## src/rtl/regfile_sequencer.sv

```systemverilog
// regfile_sequencer: queues up to two instructions, then reads operands from an
// external register file, runs them through an external ALU and writes back.
//
// state | meaning
// IDLE  | no instruction in flight; pops the queue head when one is available
// READ  | rd1/rd2 presented; operands captured into alu_a/alu_b at end of cycle
// EXEC  | operands and opcode presented to the ALU; result captured at end
// WRITE | write strobe, write address and data valid; done pulses; flags on exit
module regfile_sequencer (
  input  logic       clk,
  input  logic       reset,
  input  logic       instr_valid,
  output logic       instr_ready,
  input  logic [2:0] instr_op,
  input  logic [1:0] instr_rd,
  input  logic [1:0] instr_rs1,
  input  logic [1:0] instr_rs2,
  input  logic [3:0] instr_imm,
  output logic [1:0] rd1,
  output logic [1:0] rd2,
  input  logic [3:0] data_out1,
  input  logic [3:0] data_out2,
  output logic [1:0] wr,
  output logic       write_enable,
  output logic [3:0] data_in,
  output logic [2:0] alu_op,
  output logic [3:0] alu_a,
  output logic [3:0] alu_b,
  input  logic [3:0] alu_result,
  input  logic       alu_carry,
  output logic       busy,
  output logic       done,
  output logic       carry_flag,
  output logic       zero_flag
);

  localparam logic [2:0] OP_LOADI = 3'b111;

  typedef enum logic [1:0] {IDLE, READ, EXEC, WRITE} state_t;

  typedef struct packed {
    logic [2:0] op;
    logic [1:0] rd;
    logic [1:0] rs1;
    logic [1:0] rs2;
    logic [3:0] imm;
  } instr_t;

  state_t     state;
  instr_t     fifo_mem [2];
  logic       fifo_wp;
  logic       fifo_rp;
  logic [1:0] fifo_cnt;
  instr_t     head;
  instr_t     incoming;
  logic       fifo_full;
  logic       push;
  logic       pop;
  logic [2:0] cur_op;
  logic [1:0] cur_rd;
  logic [3:0] res;
  logic       cy;
  logic       we_q;

  assign incoming    = {instr_op, instr_rd, instr_rs1, instr_rs2, instr_imm};
  assign head        = fifo_mem[fifo_rp];
  assign fifo_full   = (fifo_cnt == 2'd2);
  assign instr_ready = !fifo_full;
  assign push        = instr_valid && !fifo_full;
  // Pop only looks at the registered count, so a same-cycle push is never bypassed.
  assign pop         = ((state == IDLE) || (state == WRITE)) && (fifo_cnt != 2'd0);
  assign busy        = (state != IDLE) || (fifo_cnt != 2'd0);
  // The register file samples the strobe on the same edge reset is seen,
  // so the strobe is gated here to block a write when reset lands in WRITE.
  assign write_enable = we_q && !reset;

  // Queue, sequencing FSM and all registered outputs.
  always_ff @(posedge clk) begin
    if (reset) begin
      state      <= IDLE;
      fifo_wp    <= 1'b0;
      fifo_rp    <= 1'b0;
      fifo_cnt   <= 2'd0;
      cur_op     <= 3'd0;
      cur_rd     <= 2'd0;
      res        <= 4'd0;
      cy         <= 1'b0;
      we_q       <= 1'b0;
      done       <= 1'b0;
      carry_flag <= 1'b0;
      zero_flag  <= 1'b0;
      rd1        <= 2'd0;
      rd2        <= 2'd0;
      wr         <= 2'd0;
      data_in    <= 4'd0;
      alu_op     <= 3'd0;
      alu_a      <= 4'd0;
      alu_b      <= 4'd0;
    end else begin
      we_q <= 1'b0;
      done <= 1'b0;

      if (push) begin
        fifo_mem[fifo_wp] <= incoming;
        fifo_wp           <= ~fifo_wp;
      end
      if (pop) begin
        fifo_rp <= ~fifo_rp;
      end
      fifo_cnt <= fifo_cnt + {1'b0, push} - {1'b0, pop};

      case (state)
        READ: begin
          alu_a  <= data_out1;
          alu_b  <= data_out2;
          alu_op <= cur_op;
          state  <= EXEC;
        end
        EXEC: begin
          res     <= alu_result;
          cy      <= alu_carry;
          data_in <= alu_result;
          wr      <= cur_rd;
          we_q    <= 1'b1;
          done    <= 1'b1;
          state   <= WRITE;
        end
        WRITE: begin
          if (cur_op != OP_LOADI) begin
            carry_flag <= cy;
            zero_flag  <= (res == 4'd0);
          end
          if (!pop) begin
            state <= IDLE;
          end
        end
        default: ;
      endcase

      // Launch the queue head from IDLE or straight out of WRITE.
      if (pop) begin
        cur_op <= head.op;
        cur_rd <= head.rd;
        if (head.op == OP_LOADI) begin
          wr      <= head.rd;
          data_in <= head.imm;
          we_q    <= 1'b1;
          done    <= 1'b1;
          state   <= WRITE;
        end else begin
          rd1   <= head.rs1;
          rd2   <= head.rs2;
          state <= READ;
        end
      end
    end
  end

endmodule
```

## config.mk

```make
export PLATFORM = asap7
export DESIGN_NAME = regfile_sequencer
export DESIGN_NICKNAME = d
export VERILOG_FILES = /design/src/rtl/regfile_sequencer.sv
export SDC_FILE = /design/constraint.sdc
export NUM_CORES = 1
export LEC_CHECK = 0
export ABC_AREA = 0
export BUFFER_PORTS_ARGS = -buffer_cell BUFx2_ASAP7_75t_R
export CAP_MARGIN = 20
export CORE_UTILIZATION = 52
export CORNER = TC
export CTS_BUF_LIST = BUFx8_ASAP7_75t_R
export CTS_CLUSTER_SIZE = 28
export DETAILED_ROUTE_END_ITERATION = 8
export HOLD_SLACK_MARGIN = 10.0
export MAX_ROUTING_LAYER = M5
export PLACE_DENSITY = 0.84
export SLEW_MARGIN = 30
export SYNTH_ARGS = -nofsm -noshare
export SYNTH_HDL_FRONTEND = slang
export SYNTH_SLANG_ARGS = --single-unit
export TNS_END_PERCENT = 30
```

## constraint.sdc

```tcl
# times in ps, capacitances in fF
create_clock -name clk -period 218 [get_ports clk]
set_clock_uncertainty 10 [all_clocks]
set_input_delay 32.7 -clock clk [delete_from_list [all_inputs] [get_ports clk]]
set_output_delay 32.7 -clock clk [all_outputs]
set_load 1 [all_outputs]
```

# [Yosys cells after proc, flatten, opt, wreduce, memory -nomap -nowiden]
# Memories as Yosys holds them, arrays and structs flattened. A register that Yosys moved wholly into a read port is not among the register bits.
# Cells that the tools add are included.
[totals] mem_count=1 ram_bits=26 regBits=40 output_inout_bits=27
[classes] reduce_logical=14 n_mux=17 n_eq_ne=6 bitwise=3 addsub=2
[memory_table] memory="fifo_mem" words=2 width=13 rd=1 rd_ports_with_merged_regs=1 write_ports=1 line="50" source="instr_t fifo_mem [2];"
[ops] op="$mux 4" count=3
[ops] op="$mux 2" count=5
[ops] op="$mux 1" count=8
[ops] op="$eq 2x2->1 const B" count=3
[ops] op="$pmux 2 s3" count=1
[ops] op="$logic_not 4->1" count=1
[ops] op="$reduce_and 2->1" count=2
[ops] op="$reduce_bool 2->1" count=2
[ops] op="$reduce_bool 4->1" count=1
[ops] op="$eq 3x3->1 const B" count=1
[ops] op="$logic_and 1x1->1" count=3
[ops] op="$ne 3x3->1 const B" count=1
[ops] op="$not 1->1" count=3
[ops] op="$add 2x1->2" count=1
[ops] op="$eq 2x1->1 const B" count=1
[ops] op="$logic_not 1->1" count=2
[ops] op="$logic_not 2->1" count=1
[ops] op="$logic_or 1x1->1" count=2
[ops] op="$sub 2x1->2" count=1

# [Depth between registers and ports, before layout]
# Gate-level depths: netlist (run 1).
[logic_depth] word_depth=6 mapped_depth=6 ltp_nobuf=4

# [Worst setup path after synthesis (run 1)]
# No wires, ideal clock.
[synth_timing] kind="reg2reg" startpoint="register state[0]" endpoint="register data_in[0]" setup_ps=6.8 path_stages_with_launch=6 arrival_ps=229.4 path_buffers=1 required_ps=201.2 setup_slack_ps=-28.2 cell_sequence="DFFHQNx1 > XOR2x2 > OR2x2 > BUFx6f > OA211x2 > AO222x2"
[synth_via] elab_chain_len=4 word_cells_on_any_way=8
[synth_lines] item="start: declaration" line="49" source="state_t state;"
[synth_lines] item="start signal: assignment" line="80" source="state <= IDLE;"
[synth_lines] item="start signal: assignment" line="117" source="state <= EXEC;"
[synth_lines] item="start signal: assignment" line="126" source="state <= WRITE;"
[synth_lines] item="$eq 2x2->1 (tied with other cells)" line="112" source="case (state)"
[synth_lines] item="$mux 4 / $logic_or 1x1->1 (equally long branches)" line="112, 71"
[synth_lines] item="$mux 4 / $logic_and 1x1->1 (equally long branches)" line="144, 71"
[synth_lines] item="$mux 4 *" line="141" source="if (pop) begin"
[synth_lines] item="end signal: assignment" line="122" source="data_in <= alu_result;"
[synth_lines] item="end signal: assignment" line="146" source="data_in <= head.imm;"
[synth_lines] item="end: declaration" line="25" source="output logic [3:0] data_in,"
# Every way passes the cells marked *; elsewhere a longest branch is shown, timed or not.
# A chain may end at the register's enable or synchronous reset.

# [Final worst setup path (run 1)]
[layout_timing] startpoint="register fifo_cnt[1]" endpoint="output port busy"
[layout_via] elab_chain_len=2
[layout_lines] item="start: declaration" line="53" source="logic [1:0] fifo_cnt;"
[layout_lines] item="start signal: assignment" line="110" source="fifo_cnt <= fifo_cnt + {1'b0, push} - {1'b0, pop};"
[layout_lines] item="$reduce_bool 2->1" line="72" source="assign busy = (state != IDLE) || (fifo_cnt != 2'd0);"
[layout_lines] item="$logic_or 1x1->1" line="72"
[layout_lines] item="end: declaration" line="31" source="output logic busy,"
# No other way between the ends.

==> results of run 1 <==
how the worst max path moves through the flow:
stage / slack, ps / startpoint / to
2_1_floorplan: -28 / state[0] / data_in[0]
3_3_place_gp: -9 / state[0] / cur_op[2]
3_5_place_dp: -11 / state[0] / cur_op[2]
4_1_cts: -26 / fifo_cnt[1] / busy
5_1_grt: -34 / fifo_cnt[1] / busy
6_report: -27 / fifo_cnt[1] / busy
final cells by class:
class / instances / area (um^2) / area share
tap: 64 / 1.866 / 0.03393
clock buffer: 9 / 1.575 / 0.02863
sequential: 67 / 19.54 / 0.3552
clock inverter: 6 / 0.4082 / 0.007423
timing repair buffer: 126 / 10.44 / 0.1898
inverter: 47 / 2.085 / 0.03791
multi-input combinational: 178 / 19.09 / 0.3470
through the flow:
step	std cells	util	hold WS, ps
floorplan	312	-	30.90
global placement	444	0.6413	48.96
detailed placement	444	0.6413	48.30
CTS	494	0.7070	12.58
global route	497	0.7144	12.70
finish	497	0.7144	13.65
worst max-delay path, stage by stage, from the launching register on:
cell      delay (ps)
DFFHQNx1          59
AND2x4            25
BUFx6f            15
AND3x1            24
INVx1              9
BUFx3             18
layer usage:
metal | global-route usage | share of wire
M6 | - | 0
M5 | 0.02984 | 0.032
M7 | - | 0
M2 | 0.1788 | 0.39
M3 | 0.1768 | 0.50
M4 | 0.02676 | 0.078
logic make-up after synthesis:
family	Yosys count
AND/OR/NAND/NOR	76
buffers and inverters	67
flip-flops	67
XOR/XNOR	3
AO/OA/AOI/OAI	99
state kept, by name, summed over array words and instances, names as in the netlist, named ones only:
| register | count |
|---|---|
| fifo_cnt | 2 |
| state | 2 |
| fifo_wp | 1 |
| alu_op | 3 |
| rd2 | 2 |
| alu_a | 4 |
| res | 4 |
| we_q | 1 |
| cy | 1 |
| rd1 | 2 |
| fifo_mem | 26 |
| data_in | 4 |
| cur_op | 3 |
| zero_flag | 1 |
| cur_rd | 2 |
| carry_flag | 1 |
| alu_b | 4 |
| wr | 2 |
| fifo_rp | 1 |
synth_stat cells:
| cell | number |
|---|---|
| BUFx3 | 5 |
| AND2x2 | 11 |
| AOI21x1 | 15 |
| OA21x2 | 11 |
| AO222x2 | 6 |
| XNOR2x2 | 2 |
| XOR2x2 | 1 |
| BUFx2 | 14 |
| AOI211x1 | 8 |
| NOR3x1 | 2 |
| OR2x2 | 8 |
| NOR2x1 | 4 |
| NAND2x1 | 19 |
| INVx1 | 47 |
| OR3x1 | 9 |
| DFFHQNx1 | 67 |
| BUFx6f | 1 |
| OA31x2 | 1 |
| AO21x1 | 33 |
| OA211x2 | 25 |
| AND3x1 | 21 |
| AND4x1 | 1 |
| OR4x1 | 1 |
power breakdown:
group / total (W) / switching (W) / internal (W) / leakage [nW]
logic: 0.000803 / 0.000361 / 0.000442 / 33.4
clock network: 0.000284 / 0.000135 / 0.000149 / 2.56
registers: 0.000702 / 0.0000753 / 0.000626 / 15.1
timing repair:
item	4_1_cts	5_1_grt
cloned	0	2
endpoints found under the hold margin	35	0
setup buffers	4	1
setup endpoints to repair	19	48
hold buffers	31	0
gates resized for setup	10	8
pin swaps	14	7
==> flow_summary.json, run 1 <==
{
  "slew_headroom": 0.8493,
  "initial_utilization": 0.5436,
  "wirelength_um": 825,
  "min_period_ps": 245.1,
  "place_congestion": 0.5526,
  "grt_max_degree": 20,
  "p_per_area_nw_per_um2": 32510,
  "grt_pass1_vias": 3022,
  "synth-xor-area-share": 0.01150,
  "ios": 56,
  "violations": "negative setup slack",
  "ys_ff_latch": 67,
  "dp_hpwl_um": 569.7,
  "cts_tree": "done",
  "reg2reg_to": "fifo_mem[1][3]",
  "hold_depth": 3,
  "required_ps": 175,
  "status": "finished, violations left",
  "worstSetupEndpointType": "primary output",
  "hp-class": "in -> reg",
  "yosys.area.top_type_share": 0.4669,
  "ctsLongestPathBuffers": 2,
  "synth_fa_ha_area_frac": 0,
  "drtAntennaViolNets": 0,
  "cts_htree_levels": 3,
  "placed_area_um2": 49.37,
  "max_freq_mhz": 4081,
  "drc_errors": 0,
  "r2r_setup_slack_ps": -18,
  "hold_viol_final": 0,
  "clk_latency_ps": 53,
  "layout-drive-gt1-share": 0.4827,
  "final_cell_mix": "84 x BUFx2, 67 x DFFHQNx1, 47 x INVx1",
  "clkTransAtPathRegs_ps": 15,
  "wl_m2_um": 318,
  "place.port_buffers": 55,
  "nets": 458,
  "synth.area.top_cells": "DFFHQNx1 47%, OA211x2 7.0%, AO21x1 6.9%, INVx1 4.9%, AND3x1 4.4%",
  "die_h_um": 10.97,
  "ir_worst_vdd_v": 0.009398,
  "vias": 3189,
  "final_common_cell": "BUFx2",
  "grt_overflow": 0,
  "arrival_ps": 202,
  "min_to": "state[0]",
  "grt_pass1_wl_um": 1337,
  "wl_per_cell_um": 1.660,
  "syn_area_um2": 41.85,
  "n_fill_cell": 399,
  "rsz0062_at_grt": "true",
  "power_w": 0.001788,
  "cts_made_buffers": 9,
  "setup_viol": 38,
  "worstHoldStart": "reset",
  "ys_warn_count": 1,
  "p_leak_nw": 51.02,
  "core-area_um2": 76.98,
  "postSynthAreaPerCell_um2": 0.1341,
  "first_iter_violations": 83,
  "cts.sinks": 67,
  "clockRootBuffer": "BUFx8",
  "syn_nets": 341,
  "worstPathMaxFanout": 2,
  "place_ws_ps": -10.59,
  "route.m3.wl_um": 415,
  "critPathKind": "reg -> out",
  "finalSetupTns_ps": -518.1,
  "synth_cell_types": 23,
  "dr_wl_m4_um": 64,
  "fp.dieArea_um2": 120.3,
  "synth_comb_area_leader": "compound AO/OA/AOI/OAI gates",
  "area_growth_pct": 31.43,
  "grt_use_total": 0.1104,
  "drv_cap": 0,
  "start_kind": "flip-flop",
  "reg2reg_from": "fifo_cnt[0]",
  "synth-simple-area-share": 0.1631,
  "synth_compound_gate_area_share": 0.2711,
  "routed_via_density": 6.416,
  "tightest_slew_ps": 48.21,
  "fin_crit_sh": 1.124,
  "reg2reg_depth": 6,
  "final_cell_area_um2": 55.00,
  "die-width_um": 10.97,
  "seq_area_frac_synth": 0.4669,
  "syn_inst": 312,
  "slew_violations": 0,
  "first_pass_iters": 4,
  "fp-row-count": 32,
  "yosysTopAreaCell": "DFFHQNx1",
  "antenna_cells": 0,
  "worst_slack_ps": -27.05
}
No activity file was read; power rests on OpenSTA's default activity.
==> inputs of run 2 (changes only) <==
==> constraint.sdc (replaced) <==
# times in ps, capacitances in fF
create_clock -name clk -period 205 [get_ports clk]
set_clock_uncertainty 10 [all_clocks]
set_input_delay 30.75 -clock clk [delete_from_list [all_inputs] [get_ports clk]]
set_output_delay 30.75 -clock clk [all_outputs]
set_load 1 [all_outputs]
==> flow_summary.json, run 2 (same netlist as run 1, synthesis figures left out) <==
{
  "status": "finished, violations left",
  "violations": "negative setup slack",
  "ios": 56,
  "slew_violations": 0,
  "reg2reg_from": "fifo_cnt[1]",
  "worstPathMaxFanout": 2,
  "die-width_um": 10.97,
  "drv_cap": 0,
  "whs_ps": 12.72,
  "vias": 3203,
  "grt_pass1_wl_um": 1388,
  "place_ws_ps": -23.49,
  "cts_made_buffers": 9,
  "crit_slowest_cell": "DFFHQNx1",
  "fin_cells": 502,
  "drc_errors": 0,
  "place_congestion": 0.5700,
  "post-route-util": 0.7229,
  "arrival_ps": 200,
  "wirelength_um": 859,
  "p_per_area_nw_per_um2": 34850,
  "critPathTopFamily": "flip-flops",
  "place_inst": 447,
  "drtAntennaViolNets": 0,
  "routed_via_density": 6.380,
  "crit_path_cell_trace": "AND2x4, BUFx6f, AND3x1, INVx1, BUFx3",
  "area_growth_pct": 33.00,
  "slowest_delay_ps": 58,
  "cts.sinks": 67,
  "clockRootBuffer": "BUFx8",
  "cts_tree": "done",
  "hold_viol_final": 0,
  "worst_slack_ps": -35.96,
  "worstSetupEndpointType": "primary output",
  "setup_viol": 48,
  "hp-class": "in -> reg",
  "die_h_um": 10.97,
  "clk_latency_ps": 52,
  "first_iter_violations": 49,
  "final_common_cell": "BUFx2",
  "reg2reg_depth": 5,
  "power_w": 0.001939,
  "startpoint": "fifo_cnt[0]",
  "place.port_buffers": 55,
  "grt_pass1_vias": 3104,
  "critPathKind": "reg -> out",
  "grt_overflow": 0,
  "start_kind": "flip-flop",
  "nets": 463,
  "grt_max_degree": 20,
  "max_flop_register": "fifo_mem",
  "core-area_um2": 76.98,
  "ctsLongestPathBuffers": 2,
  "slew_headroom": 0.8413,
  "p_leak_nw": 52.21,
  "required_ps": 164,
  "wl_per_cell_um": 1.711,
  "reg2reg_to": "wr[0]",
  "fin_crit_sh": 1.175,
  "dp_hpwl_um": 579.4,
  "cp-endpoint": "busy",
  "cts_htree_levels": 3,
  "initial_utilization": 0.5436,
  "fp-row-count": 32,
  "grt_use_total": 0.1141,
  "antenna_cells": 0,
  "first_pass_iters": 4,
  "r2r_setup_slack_ps": -32,
  "clkTransAtPathRegs_ps": 14,
  "fp.dieArea_um2": 120.3,
  "ir_worst_vdd_v": 0.009786,
  "layout-drive-gt1-share": 0.4863,
  "tightest_slew_ps": 50.77,
  "largest_reg_flops": 26,
  "rsz0062_at_grt": "true",
  "cp_num_buf_inv": 3,
  "cp.depth": 5,
  "final_cell_mix": "84 x BUFx2, 67 x DFFHQNx1, 48 x INVx1",
  "min_period_ps": 241.0,
  "max_freq_mhz": 4150
}
## run 2: worst min-delay path by stage
stage,endpoint,cells after the start,slack [ps],from
after global routing,rd1[1],3,12,reset
after global placement,fifo_mem[0][9],2,46,instr_rd[1]
final,rd1[1],3,13,reset
after detailed placement,fifo_mem[0][9],2,47,instr_rd[1]
after CTS,cur_op[1],3,11,reset
after floorplan,fifo_mem[0][4],1,28,instr_rs2[0]
## run 2: stage by stage
step	area, um^2	setup TNS (ps)
after floorplan	42.11	-870.3
after global placement	49.57	-405.3
after detailed placement	49.57	-512.7
after CTS	55.21	-751.1
after global routing	55.65	-1247
final	55.65	-1038
## run 2: power breakdown
| part | leakage [nW] | switching [W] | internal, W | total [W] |
|---|---|---|---|---|
| logic | 34.5 | 0.000395 | 0.000492 | 0.000887 |
| registers | 15.1 | 0.0000784 | 0.000666 | 0.000745 |
| clock network | 2.62 | 0.000137 | 0.000171 | 0.000308 |
| total | 52.2 | 0.000610 | 0.00133 | 0.00194 |
## run 2: cell type report
type / instances / area [um^2]
Timing Repair Buffer: 131 / 11.05
Inverter: 47 / 2.085
Clock buffer: 10 / 1.750
Multi-Input combinational cell: 178 / 19.09
Clock inverter: 5 / 0.2770
Sequential cell: 67 / 19.54
Tap cell: 64 / 1.866
Fill cell: 355 / 21.33
## run 2: layer usage
| metal | vias to the layer above | share of wire | global-route usage | wire (um) |
|---|---|---|---|---|
| M5 | 0 | 0.026 | 0.02332 | 22 |
| M1 | 1302 | - | - | - |
| M6 | 0 | 0 | - | 0 |
| M2 | 1685 | 0.37 | 0.1815 | 318 |
| M4 | 30 | 0.091 | 0.03667 | 78 |
| M3 | 186 | 0.51 | 0.1842 | 440 |
| M7 | - | 0 | - | 0 |
## run 2: what timing repair did
action / in CTS / in global routing
setup endpoints to repair: 54 / 53
setup buffers: 6 / 1
gates cloned: 0 / 2
pin swaps: 17 / 8
gates resized for setup: 19 / 7
hold endpoints to repair: 35 / 0
hold buffers: 31 / 0
## run 2: worst min-delay path: stages
cell and delay, ps:
BUFx2 15, BUFx3 27, AOI211x1 13
==> inputs of run 3 (changes only) <==
--- a/config.mk
+++ b/config.mk
@@ -16,6 +16,7 @@
 export HOLD_SLACK_MARGIN = 10.0
 export MAX_ROUTING_LAYER = M5
 export PLACE_DENSITY = 0.84
+export RECOVER_POWER = 50
 export SLEW_MARGIN = 30
 export SYNTH_ARGS = -nofsm -noshare
 export SYNTH_HDL_FRONTEND = slang
==> flow_summary.json, run 3 (same netlist as run 1, synthesis figures left out) <==
{
  "status": "finished, violations left",
  "violations": "negative setup slack",
  "drtAntennaViolNets": 0,
  "max_freq_mhz": 4153,
  "ir_worst_vdd_v": 0.009781,
  "clockRootBuffer": "BUFx8",
  "switchingPower_w": 0.0006094,
  "place_inst": 447,
  "grt_overflow": 0,
  "p_int_w": 0.001329,
  "antenna_cells": 0,
  "wirelength_um": 858,
  "first_iter_violations": 49,
  "die_h_um": 10.97,
  "hold_viol_final": 0,
  "place.port_buffers": 55,
  "start_kind": "flip-flop",
  "ios": 56,
  "grt_pass1_vias": 3104,
  "final_cell_mix": "85 x BUFx2, 67 x DFFHQNx1, 48 x INVx1",
  "core-area_um2": 76.98,
  "place_congestion": 0.5700,
  "worst_slack_ps": -35.79,
  "switching_share": 0.3144,
  "grt_use_total": 0.1141,
  "slew_violations": 0,
  "hp-class": "in -> reg",
  "arrival_ps": 200,
  "p_seq_frac": 0.384,
  "fp.dieArea_um2": 120.3,
  "largest_reg_flops": 26,
  "max_flop_register": "fifo_mem",
  "clock_power_share": 0.159,
  "dp_hpwl_um": 579.4,
  "final_cell_area_um2": 55.64,
  "p_leak_nw": 52.15,
  "critPathKind": "reg -> out",
  "worstPathMaxFanout": 2,
  "first_pass_iters": 4,
  "p_per_area_nw_per_um2": 34830,
  "min_period_ps": 240.8,
  "whs_ps": 12.71,
  "wl_m2_um": 319,
  "dr_wl_m4_um": 78,
  "fin_crit_sh": 1.175,
  "finalSetupTns_ps": -1046,
  "fin_cells": 502,
  "vias": 3204,
  "worstSetupEndpointType": "primary output",
  "cts_tree": "done",
  "cts.sinks": 67,
  "routed_via_density": 6.382,
  "route.m3.wl_um": 439,
  "wl_per_cell_um": 1.709,
  "die-width_um": 10.97,
  "layout-drive-gt1-share": 0.4863,
  "grt_pass1_wl_um": 1388,
  "cts_htree_levels": 3,
  "tightest_slew_ps": 50.77,
  "ctsLongestPathBuffers": 2,
  "setup_viol": 60,
  "power_w": 0.001938,
  "slew_headroom": 0.8414,
  "required_ps": 164,
  "nets": 463,
  "placed_area_um2": 49.57,
  "initial_utilization": 0.5436,
  "area_growth_pct": 32.96,
  "cts_made_buffers": 9,
  "combPwrFrac": 0.457,
  "rsz0062_at_grt": "true",
  "clk_latency_ps": 52,
  "fp-row-count": 32,
  "clkTransAtPathRegs_ps": 14,
  "final_common_cell": "BUFx2",
  "grt_max_degree": 20,
  "drc_errors": 0,
  "drv_cap": 0
}
run 3: changes by cell type in the layout (fill, tap and decap cells not counted):
cell | before | now
BUFx2 | 84 | 85
BUFx3 | 34 | 33
run 3: layout make-up:
class / instances / area [um^2]
timing repair buffer: 131 / 11.04
inverter: 47 / 2.085
fill: 356 / 21.35
tap: 64 / 1.866
clock inverter: 5 / 0.2770
sequential: 67 / 19.54
multi-input combinational: 178 / 19.09
clock buffer: 10 / 1.750
run 3: repair_timing:
action,in CTS,in global routing
gates cloned,0,2
setup endpoints to repair,54,53
endpoints found under the hold margin,35,0
gates resized for setup,19,7
hold buffers,31,0
setup buffers,6,1
pin swaps,17,8
run 3: through the flow:
stage                 util  setup WS (ps)
floorplan                -         -41.16
global placement    0.6439         -19.56
global route        0.7227         -40.70
finish              0.7227         -35.79
detailed placement  0.6439         -23.49
CTS                 0.7172         -35.05
run 3: worst max-delay path, cell delays in order (launching register included):
cell,delay (ps)
DFFHQNx1,58
AND2x4,25
BUFx6f,15
AND3x1,23
INVx1,8
BUFx3,18
run 3: layer usage:
layer	vias to the layer above	track usage	part of all wire
M4	30	0.03667	0.091
M2	1690	0.1815	0.37
M5	0	0.02332	0.026
M6	0	-	0
M7	-	-	0
M3	182	0.1842	0.51
M1	1302	-	-
run 3: final timing paths:
check | endpoint | cells past startpoint | startpoint | slack [ps]
min | rd1[1] | 3 | reset | 13
max reg2reg | wr[0] | 5 | fifo_cnt[1] | -33
max | busy | 5 | fifo_cnt[0] | -36
min reg2reg | rd1[0] | 1 | rd1[0] | 50
run 3: power by group through the flow:
stage,clock (W),sequential [W],combinational [W]
floorplan,0,0.000763,0.000574
global route,0.000320,0.000753,0.000923
global placement,0,0.000756,0.000775
detailed placement,0,0.000758,0.000784
CTS,0.000308,0.000745,0.000876
finish,0.000308,0.000745,0.000886
